<file path="config.mk">
export PLATFORM = ihp-sg13g2
export DESIGN_NAME = mem2axi_flat
export DESIGN_NICKNAME = d
export VERILOG_FILES = /design/src/rtl/mem2axi_if.sv /design/src/rtl/mem2axi.sv /design/src/flat_wrapper.sv
export SDC_FILE = /design/constraint.sdc
export NUM_CORES = 1
export LEC_CHECK = 0
export BUFFER_PORTS_ARGS = -buffer_cell sg13g2_buf_4
export CORE_MARGIN = 20
export CORE_UTILIZATION = 48
export DETAILED_ROUTE_END_ITERATION = 7
export MAX_ROUTING_LAYER = Metal4
export PLACE_DENSITY = 0.87
export SLEW_MARGIN = 10
export SYNTH_ARGS = -nofsm -noshare
export SYNTH_HDL_FRONTEND = slang
export SYNTH_SLANG_ARGS = --single-unit
</file>
<file path="constraint.sdc">
create_clock -name clk_i -period 10.1 [get_ports clk_i]
set_input_delay 1.01 -clock clk_i [delete_from_list [all_inputs] [get_ports clk_i]]
set_output_delay 1.01 -clock clk_i [all_outputs]
set_load 0.02 [all_outputs]
</file>
<file path="src/rtl/mem2axi_if.sv">
// AXI4 bus bundle shared by the mem2axi master port and its slave-side peer.
interface AXI_BUS #(
    parameter int unsigned AXI_ADDR_WIDTH = 64,
    parameter int unsigned AXI_DATA_WIDTH = 64,
    parameter int unsigned AXI_ID_WIDTH   = 10,
    parameter int unsigned AXI_USER_WIDTH = 1
);
    logic [AXI_ID_WIDTH-1:0]     aw_id;
    logic [AXI_ADDR_WIDTH-1:0]   aw_addr;
    logic [7:0]                  aw_len;
    logic [2:0]                  aw_size;
    logic [1:0]                  aw_burst;
    logic                        aw_lock;
    logic [3:0]                  aw_cache;
    logic [2:0]                  aw_prot;
    logic [3:0]                  aw_qos;
    logic [3:0]                  aw_region;
    logic [AXI_USER_WIDTH-1:0]   aw_user;
    logic                        aw_valid;
    logic                        aw_ready;

    logic [AXI_DATA_WIDTH-1:0]   w_data;
    logic [AXI_DATA_WIDTH/8-1:0] w_strb;
    logic                        w_last;
    logic [AXI_USER_WIDTH-1:0]   w_user;
    logic                        w_valid;
    logic                        w_ready;

    logic [AXI_ID_WIDTH-1:0]     b_id;
    logic [1:0]                  b_resp;
    logic [AXI_USER_WIDTH-1:0]   b_user;
    logic                        b_valid;
    logic                        b_ready;

    logic [AXI_ID_WIDTH-1:0]     ar_id;
    logic [AXI_ADDR_WIDTH-1:0]   ar_addr;
    logic [7:0]                  ar_len;
    logic [2:0]                  ar_size;
    logic [1:0]                  ar_burst;
    logic                        ar_lock;
    logic [3:0]                  ar_cache;
    logic [2:0]                  ar_prot;
    logic [3:0]                  ar_qos;
    logic [3:0]                  ar_region;
    logic [AXI_USER_WIDTH-1:0]   ar_user;
    logic                        ar_valid;
    logic                        ar_ready;

    logic [AXI_ID_WIDTH-1:0]     r_id;
    logic [AXI_DATA_WIDTH-1:0]   r_data;
    logic [1:0]                  r_resp;
    logic                        r_last;
    logic [AXI_USER_WIDTH-1:0]   r_user;
    logic                        r_valid;
    logic                        r_ready;

    modport Master (
        output aw_id, aw_addr, aw_len, aw_size, aw_burst, aw_lock, aw_cache, aw_prot,
               aw_qos, aw_region, aw_user, aw_valid,
        input  aw_ready,
        output w_data, w_strb, w_last, w_user, w_valid,
        input  w_ready,
        input  b_id, b_resp, b_user, b_valid,
        output b_ready,
        output ar_id, ar_addr, ar_len, ar_size, ar_burst, ar_lock, ar_cache, ar_prot,
               ar_qos, ar_region, ar_user, ar_valid,
        input  ar_ready,
        input  r_id, r_data, r_resp, r_last, r_user, r_valid,
        output r_ready
    );

    modport Slave (
        input  aw_id, aw_addr, aw_len, aw_size, aw_burst, aw_lock, aw_cache, aw_prot,
               aw_qos, aw_region, aw_user, aw_valid,
        output aw_ready,
        input  w_data, w_strb, w_last, w_user, w_valid,
        output w_ready,
        output b_id, b_resp, b_user, b_valid,
        input  b_ready,
        input  ar_id, ar_addr, ar_len, ar_size, ar_burst, ar_lock, ar_cache, ar_prot,
               ar_qos, ar_region, ar_user, ar_valid,
        output ar_ready,
        output r_id, r_data, r_resp, r_last, r_user, r_valid,
        input  r_ready
    );
endinterface

</file>
<file path="src/rtl/mem2axi.sv">
// Single-outstanding bridge from a req/gnt memory port to an AXI4 master:
// every grant becomes one single-beat read or write, answered by a one-cycle rvalid_o.
module mem2axi #(
    parameter int unsigned AXI_ID_WIDTH   = 10,
    parameter int unsigned AXI_USER_WIDTH = 1,
    parameter int unsigned AXI_ADDR_WIDTH = 64,
    parameter int unsigned AXI_DATA_WIDTH = 64,
    parameter int unsigned AXI_ID         = 0
) (
    input  logic                        clk_i,
    input  logic                        rst_i,
    input  logic                        req_i,
    input  logic                        we_i,
    input  logic [AXI_ADDR_WIDTH-1:0]   addr_i,
    input  logic [AXI_DATA_WIDTH/8-1:0] be_i,
    input  logic [AXI_DATA_WIDTH-1:0]   wdata_i,
    output logic                        gnt_o,
    output logic                        rvalid_o,
    output logic [AXI_DATA_WIDTH-1:0]   rdata_o,
    output logic                        err_o,
    AXI_BUS.Master                      master
);
    localparam int unsigned OFFS = $clog2(AXI_DATA_WIDTH / 8);
    localparam logic [AXI_ADDR_WIDTH-1:0] OFFS_MASK = AXI_ADDR_WIDTH'((64'd1 << OFFS) - 64'd1);

    localparam logic [2:0] IDLE    = 3'd0;
    localparam logic [2:0] RD_ADDR = 3'd1;
    localparam logic [2:0] RD_DATA = 3'd2;
    localparam logic [2:0] WR_REQ  = 3'd3;
    localparam logic [2:0] WR_RESP = 3'd4;

    logic [2:0]                  state;
    logic [AXI_ADDR_WIDTH-1:0]   addr_q;
    logic [AXI_DATA_WIDTH/8-1:0] be_q;
    logic [AXI_DATA_WIDTH-1:0]   wdata_q;
    logic                        aw_done;
    logic                        w_done;
    logic                        aw_done_next;
    logic                        w_done_next;

    // Gated by reset so a request presented during reset is never granted and lost.
    assign gnt_o = req_i & (state == IDLE) & ~rst_i;

    assign aw_done_next = aw_done | master.aw_ready;
    assign w_done_next  = w_done | master.w_ready;

    // NOTE: state and datapath registers use non-blocking assignments so every
    // branch sees the pre-edge values; the datapath is reset too so outputs are defined.
    always_ff @(posedge clk_i or posedge rst_i) begin
        if (rst_i) begin
            state    <= IDLE;
            addr_q   <= '0;
            be_q     <= '0;
            wdata_q  <= '0;
            aw_done  <= 1'b0;
            w_done   <= 1'b0;
            rvalid_o <= 1'b0;
            rdata_o  <= '0;
            err_o    <= 1'b0;
        end else begin
            rvalid_o <= 1'b0;
            case (state)
                IDLE: begin
                    if (req_i) begin
                        addr_q  <= addr_i & ~OFFS_MASK;
                        be_q    <= be_i;
                        wdata_q <= wdata_i;
                        state   <= we_i ? WR_REQ : RD_ADDR;
                    end
                end
                RD_ADDR: begin
                    if (master.ar_ready) state <= RD_DATA;
                end
                RD_DATA: begin
                    if (master.r_valid) begin
                        rdata_o  <= master.r_data;
                        err_o    <= master.r_resp[1];
                        rvalid_o <= 1'b1;
                        state    <= IDLE;
                    end
                end
                WR_REQ: begin
                    // AW and W complete independently; leave once both have handshaken.
                    if (aw_done_next && w_done_next) begin
                        aw_done <= 1'b0;
                        w_done  <= 1'b0;
                        state   <= WR_RESP;
                    end else begin
                        aw_done <= aw_done_next;
                        w_done  <= w_done_next;
                    end
                end
                WR_RESP: begin
                    if (master.b_valid) begin
                        err_o    <= master.b_resp[1];
                        rvalid_o <= 1'b1;
                        state    <= IDLE;
                    end
                end
                default: state <= IDLE;
            endcase
        end
    end

    assign master.aw_id     = AXI_ID_WIDTH'(AXI_ID);
    assign master.aw_addr   = addr_q;
    assign master.aw_len    = 8'd0;
    assign master.aw_size   = 3'(OFFS);
    assign master.aw_burst  = 2'b01;
    assign master.aw_lock   = 1'b0;
    assign master.aw_cache  = 4'd0;
    assign master.aw_prot   = 3'd0;
    assign master.aw_qos    = 4'd0;
    assign master.aw_region = 4'd0;
    assign master.aw_user   = '0;
    assign master.aw_valid  = (state == WR_REQ) & ~aw_done;

    assign master.w_data    = wdata_q;
    assign master.w_strb    = be_q;
    assign master.w_last    = 1'b1;
    assign master.w_user    = '0;
    assign master.w_valid   = (state == WR_REQ) & ~w_done;

    assign master.b_ready   = (state == WR_RESP);

    assign master.ar_id     = AXI_ID_WIDTH'(AXI_ID);
    assign master.ar_addr   = addr_q;
    assign master.ar_len    = 8'd0;
    assign master.ar_size   = 3'(OFFS);
    assign master.ar_burst  = 2'b01;
    assign master.ar_lock   = 1'b0;
    assign master.ar_cache  = 4'd0;
    assign master.ar_prot   = 3'd0;
    assign master.ar_qos    = 4'd0;
    assign master.ar_region = 4'd0;
    assign master.ar_user   = '0;
    assign master.ar_valid  = (state == RD_ADDR);

    assign master.r_ready   = (state == RD_DATA);

    // Response IDs, users, r_last and the low resp bit carry no meaning for a single-beat master.
    logic unused_resp;
    assign unused_resp = ^{master.b_id, master.b_user, master.b_resp[0],
                           master.r_id, master.r_user, master.r_last, master.r_resp[0]};
endmodule
</file>
<file path="src/flat_wrapper.sv">
// flat-port wrapper written by rule: the top's interface ports become plain ports
module mem2axi_flat 
#(
    parameter int unsigned AXI_ID_WIDTH   = 10,
    parameter int unsigned AXI_USER_WIDTH = 1,
    parameter int unsigned AXI_ADDR_WIDTH = 64,
    parameter int unsigned AXI_DATA_WIDTH = 64,
    parameter int unsigned AXI_ID         = 0
)
  (clk_i, rst_i, req_i, we_i, addr_i, be_i, wdata_i, gnt_o, rvalid_o, rdata_o, err_o, master_aw_id, master_aw_addr, master_aw_len, master_aw_size, master_aw_burst, master_aw_lock, master_aw_cache, master_aw_prot, master_aw_qos, master_aw_region, master_aw_user, master_aw_valid, master_aw_ready, master_w_data, master_w_strb, master_w_last, master_w_user, master_w_valid, master_w_ready, master_b_id, master_b_resp, master_b_user, master_b_valid, master_b_ready, master_ar_id, master_ar_addr, master_ar_len, master_ar_size, master_ar_burst, master_ar_lock, master_ar_cache, master_ar_prot, master_ar_qos, master_ar_region, master_ar_user, master_ar_valid, master_ar_ready, master_r_id, master_r_data, master_r_resp, master_r_last, master_r_user, master_r_valid, master_r_ready);
  AXI_BUS #(.AXI_ADDR_WIDTH(AXI_ADDR_WIDTH), .AXI_DATA_WIDTH(AXI_DATA_WIDTH), .AXI_ID_WIDTH(AXI_ID_WIDTH), .AXI_USER_WIDTH(AXI_USER_WIDTH)) master_i ();
  input  logic clk_i;
  input  logic rst_i;
  input  logic req_i;
  input  logic we_i;
  input  logic [AXI_ADDR_WIDTH-1:0] addr_i;
  input  logic [AXI_DATA_WIDTH/8-1:0] be_i;
  input  logic [AXI_DATA_WIDTH-1:0] wdata_i;
  output logic gnt_o;
  output logic rvalid_o;
  output logic [AXI_DATA_WIDTH-1:0] rdata_o;
  output logic err_o;
  output wire logic [$bits(master_i.aw_id)-1:0] master_aw_id;
  output wire logic [$bits(master_i.aw_addr)-1:0] master_aw_addr;
  output wire logic [$bits(master_i.aw_len)-1:0] master_aw_len;
  output wire logic [$bits(master_i.aw_size)-1:0] master_aw_size;
  output wire logic [$bits(master_i.aw_burst)-1:0] master_aw_burst;
  output wire logic [$bits(master_i.aw_lock)-1:0] master_aw_lock;
  output wire logic [$bits(master_i.aw_cache)-1:0] master_aw_cache;
  output wire logic [$bits(master_i.aw_prot)-1:0] master_aw_prot;
  output wire logic [$bits(master_i.aw_qos)-1:0] master_aw_qos;
  output wire logic [$bits(master_i.aw_region)-1:0] master_aw_region;
  output wire logic [$bits(master_i.aw_user)-1:0] master_aw_user;
  output wire logic [$bits(master_i.aw_valid)-1:0] master_aw_valid;
  input wire logic [$bits(master_i.aw_ready)-1:0] master_aw_ready;
  output wire logic [$bits(master_i.w_data)-1:0] master_w_data;
  output wire logic [$bits(master_i.w_strb)-1:0] master_w_strb;
  output wire logic [$bits(master_i.w_last)-1:0] master_w_last;
  output wire logic [$bits(master_i.w_user)-1:0] master_w_user;
  output wire logic [$bits(master_i.w_valid)-1:0] master_w_valid;
  input wire logic [$bits(master_i.w_ready)-1:0] master_w_ready;
  input wire logic [$bits(master_i.b_id)-1:0] master_b_id;
  input wire logic [$bits(master_i.b_resp)-1:0] master_b_resp;
  input wire logic [$bits(master_i.b_user)-1:0] master_b_user;
  input wire logic [$bits(master_i.b_valid)-1:0] master_b_valid;
  output wire logic [$bits(master_i.b_ready)-1:0] master_b_ready;
  output wire logic [$bits(master_i.ar_id)-1:0] master_ar_id;
  output wire logic [$bits(master_i.ar_addr)-1:0] master_ar_addr;
  output wire logic [$bits(master_i.ar_len)-1:0] master_ar_len;
  output wire logic [$bits(master_i.ar_size)-1:0] master_ar_size;
  output wire logic [$bits(master_i.ar_burst)-1:0] master_ar_burst;
  output wire logic [$bits(master_i.ar_lock)-1:0] master_ar_lock;
  output wire logic [$bits(master_i.ar_cache)-1:0] master_ar_cache;
  output wire logic [$bits(master_i.ar_prot)-1:0] master_ar_prot;
  output wire logic [$bits(master_i.ar_qos)-1:0] master_ar_qos;
  output wire logic [$bits(master_i.ar_region)-1:0] master_ar_region;
  output wire logic [$bits(master_i.ar_user)-1:0] master_ar_user;
  output wire logic [$bits(master_i.ar_valid)-1:0] master_ar_valid;
  input wire logic [$bits(master_i.ar_ready)-1:0] master_ar_ready;
  input wire logic [$bits(master_i.r_id)-1:0] master_r_id;
  input wire logic [$bits(master_i.r_data)-1:0] master_r_data;
  input wire logic [$bits(master_i.r_resp)-1:0] master_r_resp;
  input wire logic [$bits(master_i.r_last)-1:0] master_r_last;
  input wire logic [$bits(master_i.r_user)-1:0] master_r_user;
  input wire logic [$bits(master_i.r_valid)-1:0] master_r_valid;
  output wire logic [$bits(master_i.r_ready)-1:0] master_r_ready;
  assign master_aw_id = master_i.aw_id;
  assign master_aw_addr = master_i.aw_addr;
  assign master_aw_len = master_i.aw_len;
  assign master_aw_size = master_i.aw_size;
  assign master_aw_burst = master_i.aw_burst;
  assign master_aw_lock = master_i.aw_lock;
  assign master_aw_cache = master_i.aw_cache;
  assign master_aw_prot = master_i.aw_prot;
  assign master_aw_qos = master_i.aw_qos;
  assign master_aw_region = master_i.aw_region;
  assign master_aw_user = master_i.aw_user;
  assign master_aw_valid = master_i.aw_valid;
  assign master_i.aw_ready = master_aw_ready;
  assign master_w_data = master_i.w_data;
  assign master_w_strb = master_i.w_strb;
  assign master_w_last = master_i.w_last;
  assign master_w_user = master_i.w_user;
  assign master_w_valid = master_i.w_valid;
  assign master_i.w_ready = master_w_ready;
  assign master_i.b_id = master_b_id;
  assign master_i.b_resp = master_b_resp;
  assign master_i.b_user = master_b_user;
  assign master_i.b_valid = master_b_valid;
  assign master_b_ready = master_i.b_ready;
  assign master_ar_id = master_i.ar_id;
  assign master_ar_addr = master_i.ar_addr;
  assign master_ar_len = master_i.ar_len;
  assign master_ar_size = master_i.ar_size;
  assign master_ar_burst = master_i.ar_burst;
  assign master_ar_lock = master_i.ar_lock;
  assign master_ar_cache = master_i.ar_cache;
  assign master_ar_prot = master_i.ar_prot;
  assign master_ar_qos = master_i.ar_qos;
  assign master_ar_region = master_i.ar_region;
  assign master_ar_user = master_i.ar_user;
  assign master_ar_valid = master_i.ar_valid;
  assign master_i.ar_ready = master_ar_ready;
  assign master_i.r_id = master_r_id;
  assign master_i.r_data = master_r_data;
  assign master_i.r_resp = master_r_resp;
  assign master_i.r_last = master_r_last;
  assign master_i.r_user = master_r_user;
  assign master_i.r_valid = master_r_valid;
  assign master_r_ready = master_i.r_ready;
  mem2axi #(.AXI_ID_WIDTH(AXI_ID_WIDTH), .AXI_USER_WIDTH(AXI_USER_WIDTH), .AXI_ADDR_WIDTH(AXI_ADDR_WIDTH), .AXI_DATA_WIDTH(AXI_DATA_WIDTH), .AXI_ID(AXI_ID)) u_core (.clk_i(clk_i), .rst_i(rst_i), .req_i(req_i), .we_i(we_i), .addr_i(addr_i), .be_i(be_i), .wdata_i(wdata_i), .gnt_o(gnt_o), .rvalid_o(rvalid_o), .rdata_o(rdata_o), .err_o(err_o), .master(master_i));
endmodule
</file>
======== After elaboration in Yosys (flattened, before gate mapping) ========
Index checks and enable logic that the tools add are counted.
W data, S select, Z words.
storage, ports and cells
  input port bits ......................... 236
  register bits ........................... 204
  word-level logic and storage cells ...... 49
  output and inout port bits .............. 354
operators by class
  mux-type cells .......................... 15
  eq/ne operators ......................... 9
  reductions and logical operators ........ 7
  bitwise gates (word level) .............. 9
operators with widths
  operator              number
  $mux W3               5
  $pmux W3 S5           1
  $eq A3 B2 Y1 const B  2
  $mux W1               6
  $ne A2 B2 Y1 const B  3
  $reduce_and A5 Y1     1
  $and A1 B1 Y1         4
  $ne A2 B1 Y1 const B  2
  $pmux W1 S2           2
  $reduce_and A2 Y1     2
  $eq A3 B1 Y1 const B  1
  $eq A3 B3 Y1 const B  1
  $logic_not A3 Y1      1
  $not A1 Y1            3
  $reduce_and A3 Y1     1
  $mux W2               1
  $or A1 B1 Y1          2
  $reduce_bool A2 Y1    1
  $logic_and A1 B1 Y1   1

======== Longest topological paths before layout ========
Gate-level depths: netlist of the first run.
  depth in word-level cells ............... 4
  mapped depth ............................ 7
  gate-level depth less buffers ........... 4

======== Worst setup path after synthesis of the first run ========
OpenSTA, ideal clock, no wires.
  kind .................................... in2out
  from .................................... input port req_i
  to ...................................... output port gnt_o
  stages .................................. 6
  path buffers ............................ 3
  setup slack ............................. 7.475 ns
  arrival ................................. 1.615 ns
  data required time ...................... 9.090 ns
  cell sequence ........................... nor2b_1 -> nand2_1 -> buf_4 -> buf_4 -> buf_4 -> nor2_1
on the way
  cells in the longest elaborated chain, start to end .. 2
RTL lines
  element                      RTL line            text
  start, declared              flat_wrapper.sv:14  input logic req_i;
  $and A1 B1 Y1 (2 in series)  mem2axi.sv:42       assign gnt_o = req_i & (state == IDLE) & ~rst_i;
  end, declared                flat_wrapper.sv:19  output logic gnt_o;
No other way between the ends.

==> run metrics, run 1 <==
Pre-antenna DRT Iters 4; Hold Buf Count CTS 0; worst slew pin tran 270 ps; Final Power 0.00399 W; TritonCTS Sinks 204; die span in y 221 um; sequential share of the synthesized area 0.635; power share of the combinational group 0.372; status complete, no violations; Setup crit end kind asynchronous set/reset pin; CTS tree done; Worst EP arrival just under 3000 ps; Final Util 0.729; vias in the first global route 6476; worst hold path class flip-flop to flip-flop; Max Freq 359 MHz; P_int 0.00290 W; post-CTS sizing 0; WP data required slightly above 10000 ps; Slew HR 0.892; sequential group share of total power 0.461; Mapped Avg Cell Area 25.3 um2; Final min period 2790 ps; CP peak stage delay 260 ps; cell area after synthesis 0.0157 mm2; unrepaired setup endpoints after global routing no; P_sw between 0.001 and 0.0015 W; setup bufs post-CTS 0; Synth Warn # 1; FF+latch area 0.00999 mm2; port bufs around 470; post-synthesis cell type count 25; CP cell instances buf_4, inv_1, buf_1, buf_1, buf_1, buf_1, buf_1, buf_1, buf_1; die extent in x 221 um; Initial DRC Count 244; top-level I/O count 590; CTS Buf Count 31; diode count 0; die area 0.0488 mm2; later-pin clock latency in the skew report 290 ps; global-route wire length before repair 59.9 mm; routed via count 5731; largest net degree at the start of global routing 9; Finished Layout Cells 1105; commonest cells in the netlist dfrbpq_1 (204), mux2_1 (200), buf_1 (150); max-fanout violation count 0; fin nets 1340; largest fanout on the critical path 8; Final Hold Fails 0; drt drc 0; final slew viol count 0; Yosys reg bits 204; PD cells 171 mW/mm2; Cells after DPL around 1100; Most used DFF post-synth dfrbpq_1; setup TNS 0 ps; Max IR drop VDD 5040 uV; Crit Path Class input port to asynchronous set/reset pin; routability cong. between 0.8 and 0.9; DRT Wirelength approximately 44 mm; WL/cell ~40 um; dpl hpwl 36.9 mm; initial antenna violation count 0; GRT Residual Overflow 0; # fillers 1218; Top Layer Used Metal4; Area Growth Syn to Fin 48.6%; GRT Resource Usage Total 0.158; clk slew on worst S/H paths 30 ps; Lkg Pwr 807 nW; switching part of the total 0.272; synth top area cells dfrbpq_1 (64%), mux2_1 (23%), buf_1 (6.9%); Synth top area share 0.635; FF-to-FF setup slack 8160 ps; Synth area leader dfrbpq_1; skew final 7.94 ps; total of max-cap violations 0; H-tree Lvls 2; Worst path slowest cell buf_1; most frequent cell after synthesis dfrbpq_1; Clk network pwr share 0.167; clk root buf buf_8; # rows 47; Critical Path Source Type input port; Tcrit/Tclk final 0.276; wire length on Metal2 24.2 mm; # Taps 0; area of the multi-input gates 0.00399 mm2; Metal3 WL ~19 mm; Initial Util 0.490; antenna-violating nets left 0; clk buf depth 3; Post-Syn Instances ~620; Core Footprint 0.0321 mm2; WL Metal4 ~740 um; DR vias/cell between 5 and 6; Most Frequent Cell on Critical Path buf_1; share of cells above drive strength 1 0.462; endpoints failing setup 0
-- cell usage in the layout (no fill, tap or decap), drive strengths merged, types with 2 or more instances in the layout --
| cell | n |
|---|---|
| a21oi | 2 |
| a22oi | 2 |
| and2 | 4 |
| buf | 571 |
| dfrbpq | 204 |
| inv | 3 |
| mux2 | 200 |
| nand2 | 2 |
| nor2 | 13 |
| nor2b | 6 |
| o21ai | 3 |
| or2 | 2 |
| tiehi | 7 |
| tielo | 81 |
-- layout make-up --
type,instances,area share
clock buffers,33,0.0594
inverters,2,0.000466
multi-input cells,239,0.171
flip-flops and latches,204,0.428
tie cells,88,0.0273
clock inverters,1,0.000466
repair buffers,538,0.314
-- metal layers --
layer / vias up / GRT usage
Metal5: - / -
Metal4: 0 / 0.00309
Metal3: 58 / 0.176
Metal2: 2668 / 0.290
Metal1: 3005 / -
-- worst max-delay path: cells and delay by family --
| family | cells | cell delay (ps) |
|---|---|---|
| buffers and inverters | 9 | 1880 |
-- stage by stage --
| step | hold slack [ps] | setup slack, ps | area (um2) |
|---|---|---|---|
| 5_1_grt | 325 | 7180 | 23400 |
| 3_5_place_dp | 301 | 7010 | 22000 |
| 2_1_floorplan | 273 | 5420 | 16400 |
| 6_report | 311 | 7310 | 23400 |
| 4_1_cts | 307 | 7300 | 23400 |
| 3_3_place_gp | 285 | 7030 | 22000 |
-- worst paths after layout --
kind                                 start                         to  depth (start not counted)
setup / recovery                     rst_i         u_core.rdata_o[21]                          9
hold / removal             u_core.state[0]            u_core.rvalid_o                          1
setup reg to reg           u_core.state[0]  u_core.master.ar_addr[38]                          8
hold reg to reg            u_core.state[0]            u_core.rvalid_o                          1
max in group clk_i                   req_i                      gnt_o                          5
min in group asynchronous            rst_i   u_core.master.w_data[31]                          2
-- state kept, by name, indices dropped and copies added (netlist names) --
| signal | count |
|---|---|
| u_core.rvalid_o | 1 |
| u_core.master.w_strb | 8 |
| u_core.master.w_data | 64 |
| u_core.err_o | 1 |
| u_core.aw_done | 1 |
| u_core.state | 3 |
| u_core.w_done | 1 |
| u_core.master.ar_addr | 61 |
| u_core.rdata_o | 64 |
-- power by group through the flow --
stage | clock [W] | combinational (W) | sequential [W]
floorplan | 0 | 0.000585 | 0.00202
global placement | 0 | 0.00146 | 0.00183
detailed placement | 0 | 0.00149 | 0.00184
CTS | 0.000670 | 0.00149 | 0.00184
global route | 0.000696 | 0.00155 | 0.00188
finish | 0.000666 | 0.00148 | 0.00184
-- cell families after synthesis --
logic type,after synthesis,share of synthesized area
AOI/OAI and AO/OA,9,0.00599
DFF,204,0.635
other,2,0.000923
muxes,200,0.231
buffers and inverters,177,0.110
and+or+nand+nor,30,0.0167
Note: power is estimated with default switching activity, not from simulation.
==> run 2: changes to the inputs <==
--- a/config.mk
+++ b/config.mk
@@ -7,10 +7,10 @@
 export LEC_CHECK = 0
 export BUFFER_PORTS_ARGS = -buffer_cell sg13g2_buf_4
 export CORE_MARGIN = 20
-export CORE_UTILIZATION = 48
+export CORE_UTILIZATION = 45
 export DETAILED_ROUTE_END_ITERATION = 7
 export MAX_ROUTING_LAYER = Metal4
-export PLACE_DENSITY = 0.87
+export PLACE_DENSITY = 0.83
 export SLEW_MARGIN = 10
 export SYNTH_ARGS = -nofsm -noshare
 export SYNTH_HDL_FRONTEND = slang
==> constraint.sdc (replaced) <==
create_clock -name clk_i -period 2.8 [get_ports clk_i]
set_input_delay 0.28 -clock clk_i [delete_from_list [all_inputs] [get_ports clk_i]]
set_output_delay 0.28 -clock clk_i [all_outputs]
set_load 0.02 [all_outputs]
==> run 2 against run 1 <==
- global-route usage decreased by 1.2 points
- largest cell class unchanged
- cell count about the same
- wire length decreased by 3.1%
- die area increased by 5.4%
- combinational power increased to 3.6 times the previous value
- critical path depth decreased by 2
- total power increased to 3.6 times the previous value
- via count increased by 0.10%
==> run metrics, run 2 (same netlist as run 1, synthesis figures left out) <==
status complete, no violations; Max IR drop VDD 9620 uV; fin nets 1341; largest net degree at the start of global routing 9; Core Footprint 0.0339 mm2; fin worst setup slack 925 ps; post-CTS sizing 0; CTS Buf Count 31; share of cells above drive strength 1 0.465; final slew viol count 0; setup bufs post-CTS 0; GRT Resource Usage Total 0.146; # Taps 0; TritonCTS Sinks around 200; max-fanout violation count 0; clk buf depth 3; later-pin clock latency in the skew report 290 ps; Setup crit end gnt_o; setup TNS 0 ps; Max Freq 533 MHz; Critical Path Source Type flip-flop; die span in y 227 um; Tcrit/Tclk final 0.670; diode count 0; Final Hold Fails 0; total of max-cap violations 0; largest fanout on the critical path 7; Crit Path Class flip-flop to output port; FF-to-FF setup slack 1170 ps; endpoints failing setup 0; Area Growth Syn to Fin 48.6%; GRT Residual Overflow 0; Worst EP arrival 1590 ps; H-tree Lvls 2; Setup crit end kind output port; die area 0.0515 mm2; Post-Layout Inst Area around 0.023 mm2; WL/cell 38.6 um; routability cong. 0.815; clk root buf buf_8; worst slew pin tran 295 ps; unrepaired setup endpoints after global routing no; FF+latch area 0.00999 mm2; DR vias/cell 5.19; die extent in x ~230 um; top-level I/O count 590; Hold Buf Count CTS 0; CTS tree done; area of the multi-input gates 0.00399 mm2; placed inst area around 0.022 mm2; WP data required 2520 ps; clk slew on worst S/H paths about 30 ps; dpl ws 1090 ps; dpl hpwl 36.9 mm; # fillers approximately 1400; Initial DRC Count 217; initial antenna violation count 0; worst hold path class input port to flip-flop; global-route wire length before repair about 59 mm; skew final 5.99 ps; Crit. Startpoint u_core.state[2]; most frequent cells in the layout buf_4 (473), dfrbpq_1 (204), mux2_1 (200), tielo (81), buf_1 (64); drt drc 0; # rows 48; port bufs 473; worst r2r dst u_core.master.ar_addr[19]; routed via count around 5700; Lkg Pwr 918 nW; antenna-violating nets left 0; commonest non-fill, non-tap cell in the layout buf_4; critical register-to-register path startpoint u_core.state[2]; Pre-antenna DRT Iters 4; Slew HR 0.882; r2r worst-path depth 7; PD cells between 600 and 700 mW/mm2; vias in the first global route 6445; Final min period 1870 ps; DRT Wirelength 42.6 mm; Initial Util 0.464
-- run 2: cell types whose count changed in the layout (fill, tap and decap cells not counted), sizes merged --
cell and change:
buf +1
-- run 2: per-stage QoR --
| stage | power, W | utilization | std cells | hold WS [ps] |
|---|---|---|---|---|
| 6_report | 0.0143 | 0.690 | 1106 | 169 |
| 2_1_floorplan | 0.00936 | - | 708 | 273 |
| 4_1_cts | 0.0144 | 0.690 | 1106 | 148 |
| 3_3_place_gp | 0.0119 | 0.649 | 1072 | 293 |
| 3_5_place_dp | 0.0120 | 0.649 | 1072 | 291 |
| 5_1_grt | 0.0149 | 0.690 | 1106 | 137 |
-- run 2: worst min path at each step --
stage                         from                        end  slack (ps)  cells after the start
finish              master_w_ready              u_core.w_done         170                      3
global route            addr_i[16]  u_core.master.ar_addr[16]         140                      2
CTS                     addr_i[29]  u_core.master.ar_addr[29]         150                      2
detailed placement   u_core.w_done              u_core.w_done         290                      2
global placement    u_core.aw_done             u_core.aw_done         290                      2
floorplan            u_core.w_done              u_core.w_done         270                      2
-- run 2: routing by layer --
metal	vias up	GRT usage	wire (um)
Metal1	3013	-	-
Metal2	2678	0.271	23600
Metal3	46	0.161	18500
Metal4	0	0.00137	564
Metal5	-	-	0
-- run 2: area by class of cell --
class,instances,share of cell area
clock buffer,33,0.0594
clock inverter,1,0.000466
inverter,2,0.000543
multi-input combinational,239,0.171
sequential,204,0.427
tie,88,0.0273
timing repair buffer,539,0.314
-- run 2: report_power, final --
part | internal, W | total (W) | switching (W)
Sequential | 0.00596 | 0.00663 | 0.000662
Combinational | 0.00293 | 0.00531 | 0.00238
Clock | 0.00158 | 0.00239 | 0.000816
-- run 2: worst max-delay path: stages, from the launching register on --
cell	delay [ps]
dfrbpq_1	180
buf_1	140
nor2b_1	100
nand2_1	280
buf_1	210
buf_1	180
nor2_1	90
buf_4	120
==> run 3: changes to the inputs <==
--- a/config.mk
+++ b/config.mk
@@ -7,10 +7,10 @@
 export LEC_CHECK = 0
 export BUFFER_PORTS_ARGS = -buffer_cell sg13g2_buf_4
 export CORE_MARGIN = 20
-export CORE_UTILIZATION = 45
+export CORE_UTILIZATION = 40
 export DETAILED_ROUTE_END_ITERATION = 7
 export MAX_ROUTING_LAYER = Metal4
-export PLACE_DENSITY = 0.83
+export PLACE_DENSITY = 0.78
 export SLEW_MARGIN = 10
 export SYNTH_ARGS = -nofsm -noshare
 export SYNTH_HDL_FRONTEND = slang
==> constraint.sdc (replaced) <==
create_clock -name clk_i -period 1.64 [get_ports clk_i]
set_input_delay 0.164 -clock clk_i [delete_from_list [all_inputs] [get_ports clk_i]]
set_output_delay 0.164 -clock clk_i [all_outputs]
set_load 0.02 [all_outputs]
==> run 3 against run 2 <==
- worst hold slack worse by 130 ps
- utilization shrank 7.3 points
- flip-flop and latch count stayed put
- die area rose by 10%
- critical path depth fell by 1
- non-clock buffer count is 8 higher
- first-iteration DRC count shrank 27%
- sequential power up 70%
- clock-buffer cell count is the same
- highest routed layer unchanged
==> run metrics, run 3 (same netlist as run 1, synthesis figures left out) <==
Lkg Pwr approximately 1200 nW; dpl hpwl 36.9 mm; max-fanout violation count 0; status complete, no violations; clk slew on worst S/H paths 30 ps; Max IR drop VDD 18000 uV; P_sw 0.00654 W; PD cells 1040 mW/mm2; switching part of the total 0.267; total of max-cap violations 0; GRT Resource Usage Total 0.133; Core Footprint 0.0381 mm2; Clk network pwr share 0.166; Setup crit end kind output port; WL/cell 38.1 um; routability cong. 0.803; endpoints failing setup 0; initial antenna violation count 0; die area between 0.05 and 0.06 mm2; power share of the combinational group 0.373; antenna-violating nets left 0; Hold Buf Count CTS 0; Final min period about 1400 ps; Area Growth Syn to Fin 49.5%; Post-Layout Inst Area about 0.024 mm2; setup TNS 0 ps; TritonCTS Sinks 204; top-level I/O count 590; die span in y between 200 and 250 um; H-tree Lvls 2; worst hold path class input port to flip-flop; Initial Util 0.413; WP data required 1480 ps; global-route wire length before repair 59.7 mm; drt drc 0; routed via count 5663; sequential group share of total power 0.461; clk buf depth 3; unrepaired setup endpoints after global routing no; GRT Residual Overflow 0; Cells after DPL between 1000 and 1500; Crit Path Class flip-flop to output port; clk root buf buf_8; largest net degree at the start of global routing 9; Final Power 0.0245 W; DR vias/cell 5.08; final slew viol count 0; DRT Wirelength 42.4 mm; Tcrit/Tclk final 0.848; Max Freq 719 MHz; # Taps 0; port bufs 473; die extent in x about 240 um; most frequent cells in the layout buf_4 (478), dfrbpq_1 (204), mux2_1 (200), tielo (81), buf_1 (60); diode count 0; Slew HR 0.897; post-CTS sizing 0; P_int 0.0179 W; skew final between 4 and 5 ps; worst slew pin tran 259 ps; # rows 51; commonest non-fill, non-tap cell in the layout buf_4; CTS tree done; placed inst area roughly 0.022 mm2; largest fanout on the critical path 8; Finished Layout Cells 1114; share of cells above drive strength 1 0.472; Pre-antenna DRT Iters 4; Initial DRC Count between 150 and 200; vias in the first global route 6526; Worst EP arrival between 1000 and 1500 ps; CTS Buf Count 31; Final Hold Fails 0; later-pin clock latency in the skew report 290 ps; FF-to-FF setup slack 290 ps; Critical Path Source Type flip-flop; fin nets 1349; setup bufs post-CTS 0
-- run 3: cell count changes in the layout (fill, tap and decap cells not counted), sizes merged --
cell / delta
buf: +8
-- run 3: worst paths after layout --
kind | start | endpoint | cells past startpoint
max in group asynchronous | rst_i | u_core.master.ar_addr[63] | 5
min in group asynchronous | rst_i | u_core.master.w_data[34] | 3
worst max register to register | u_core.state[1] | u_core.master.ar_addr[32] | 7
worst max-delay path | u_core.state[1] | gnt_o | 6
worst min-delay path | master_b_valid | u_core.state[2] | 2
worst min register to register | u_core.w_done | u_core.w_done | 2
-- run 3: worst max-delay path, stage by stage, from the launching register on --
cell      delay (ps)
dfrbpq_1         170
buf_1            140
nor2_2           100
nand2_1          100
buf_1            200
nor2_1            90
buf_4            120
-- run 3: area by class of cell --
class / count / area [um2]
timing repair buffer: 547 / 7480
multi-input combinational: 239 / 3990
clock inverter: 1 / 10.9
tie: 88 / 639
inverter: 2 / 16.3
sequential: 204 / 9990
fill: 1781 / 14600
clock buffer: 33 / 1390
-- run 3: power by group through the flow --
stage	sequential [W]	combinational, W	clock, W
after CTS	0.0113	0.00922	0.00413
after detailed placement	0.0113	0.00922	0
after global routing	0.0115	0.00961	0.00429
final	0.0113	0.00913	0.00408
after global placement	0.0113	0.00907	0
after floorplan	0.0123	0.00360	0
-- run 3: routing by layer --
layer / share of wire / global-route usage / routed length [um] / vias to the layer above
Metal5: 0 / - / 0 / -
Metal4: 0.0079 / 0 / 336 / 0
Metal3: 0.44 / 0.153 / 18800 / 39
Metal2: 0.55 / 0.240 / 23300 / 2593
Metal1: - / - / - / 3031
-- run 3: through the flow --
step	setup WS [ps]	hold slack, ps	utilization
2_1_floorplan	373	245	-
3_3_place_gp	329	289	0.580
3_5_place_dp	279	295	0.580
4_1_cts	204	14.3	0.617
5_1_grt	110	15.5	0.617
6_report	250	34.5	0.617
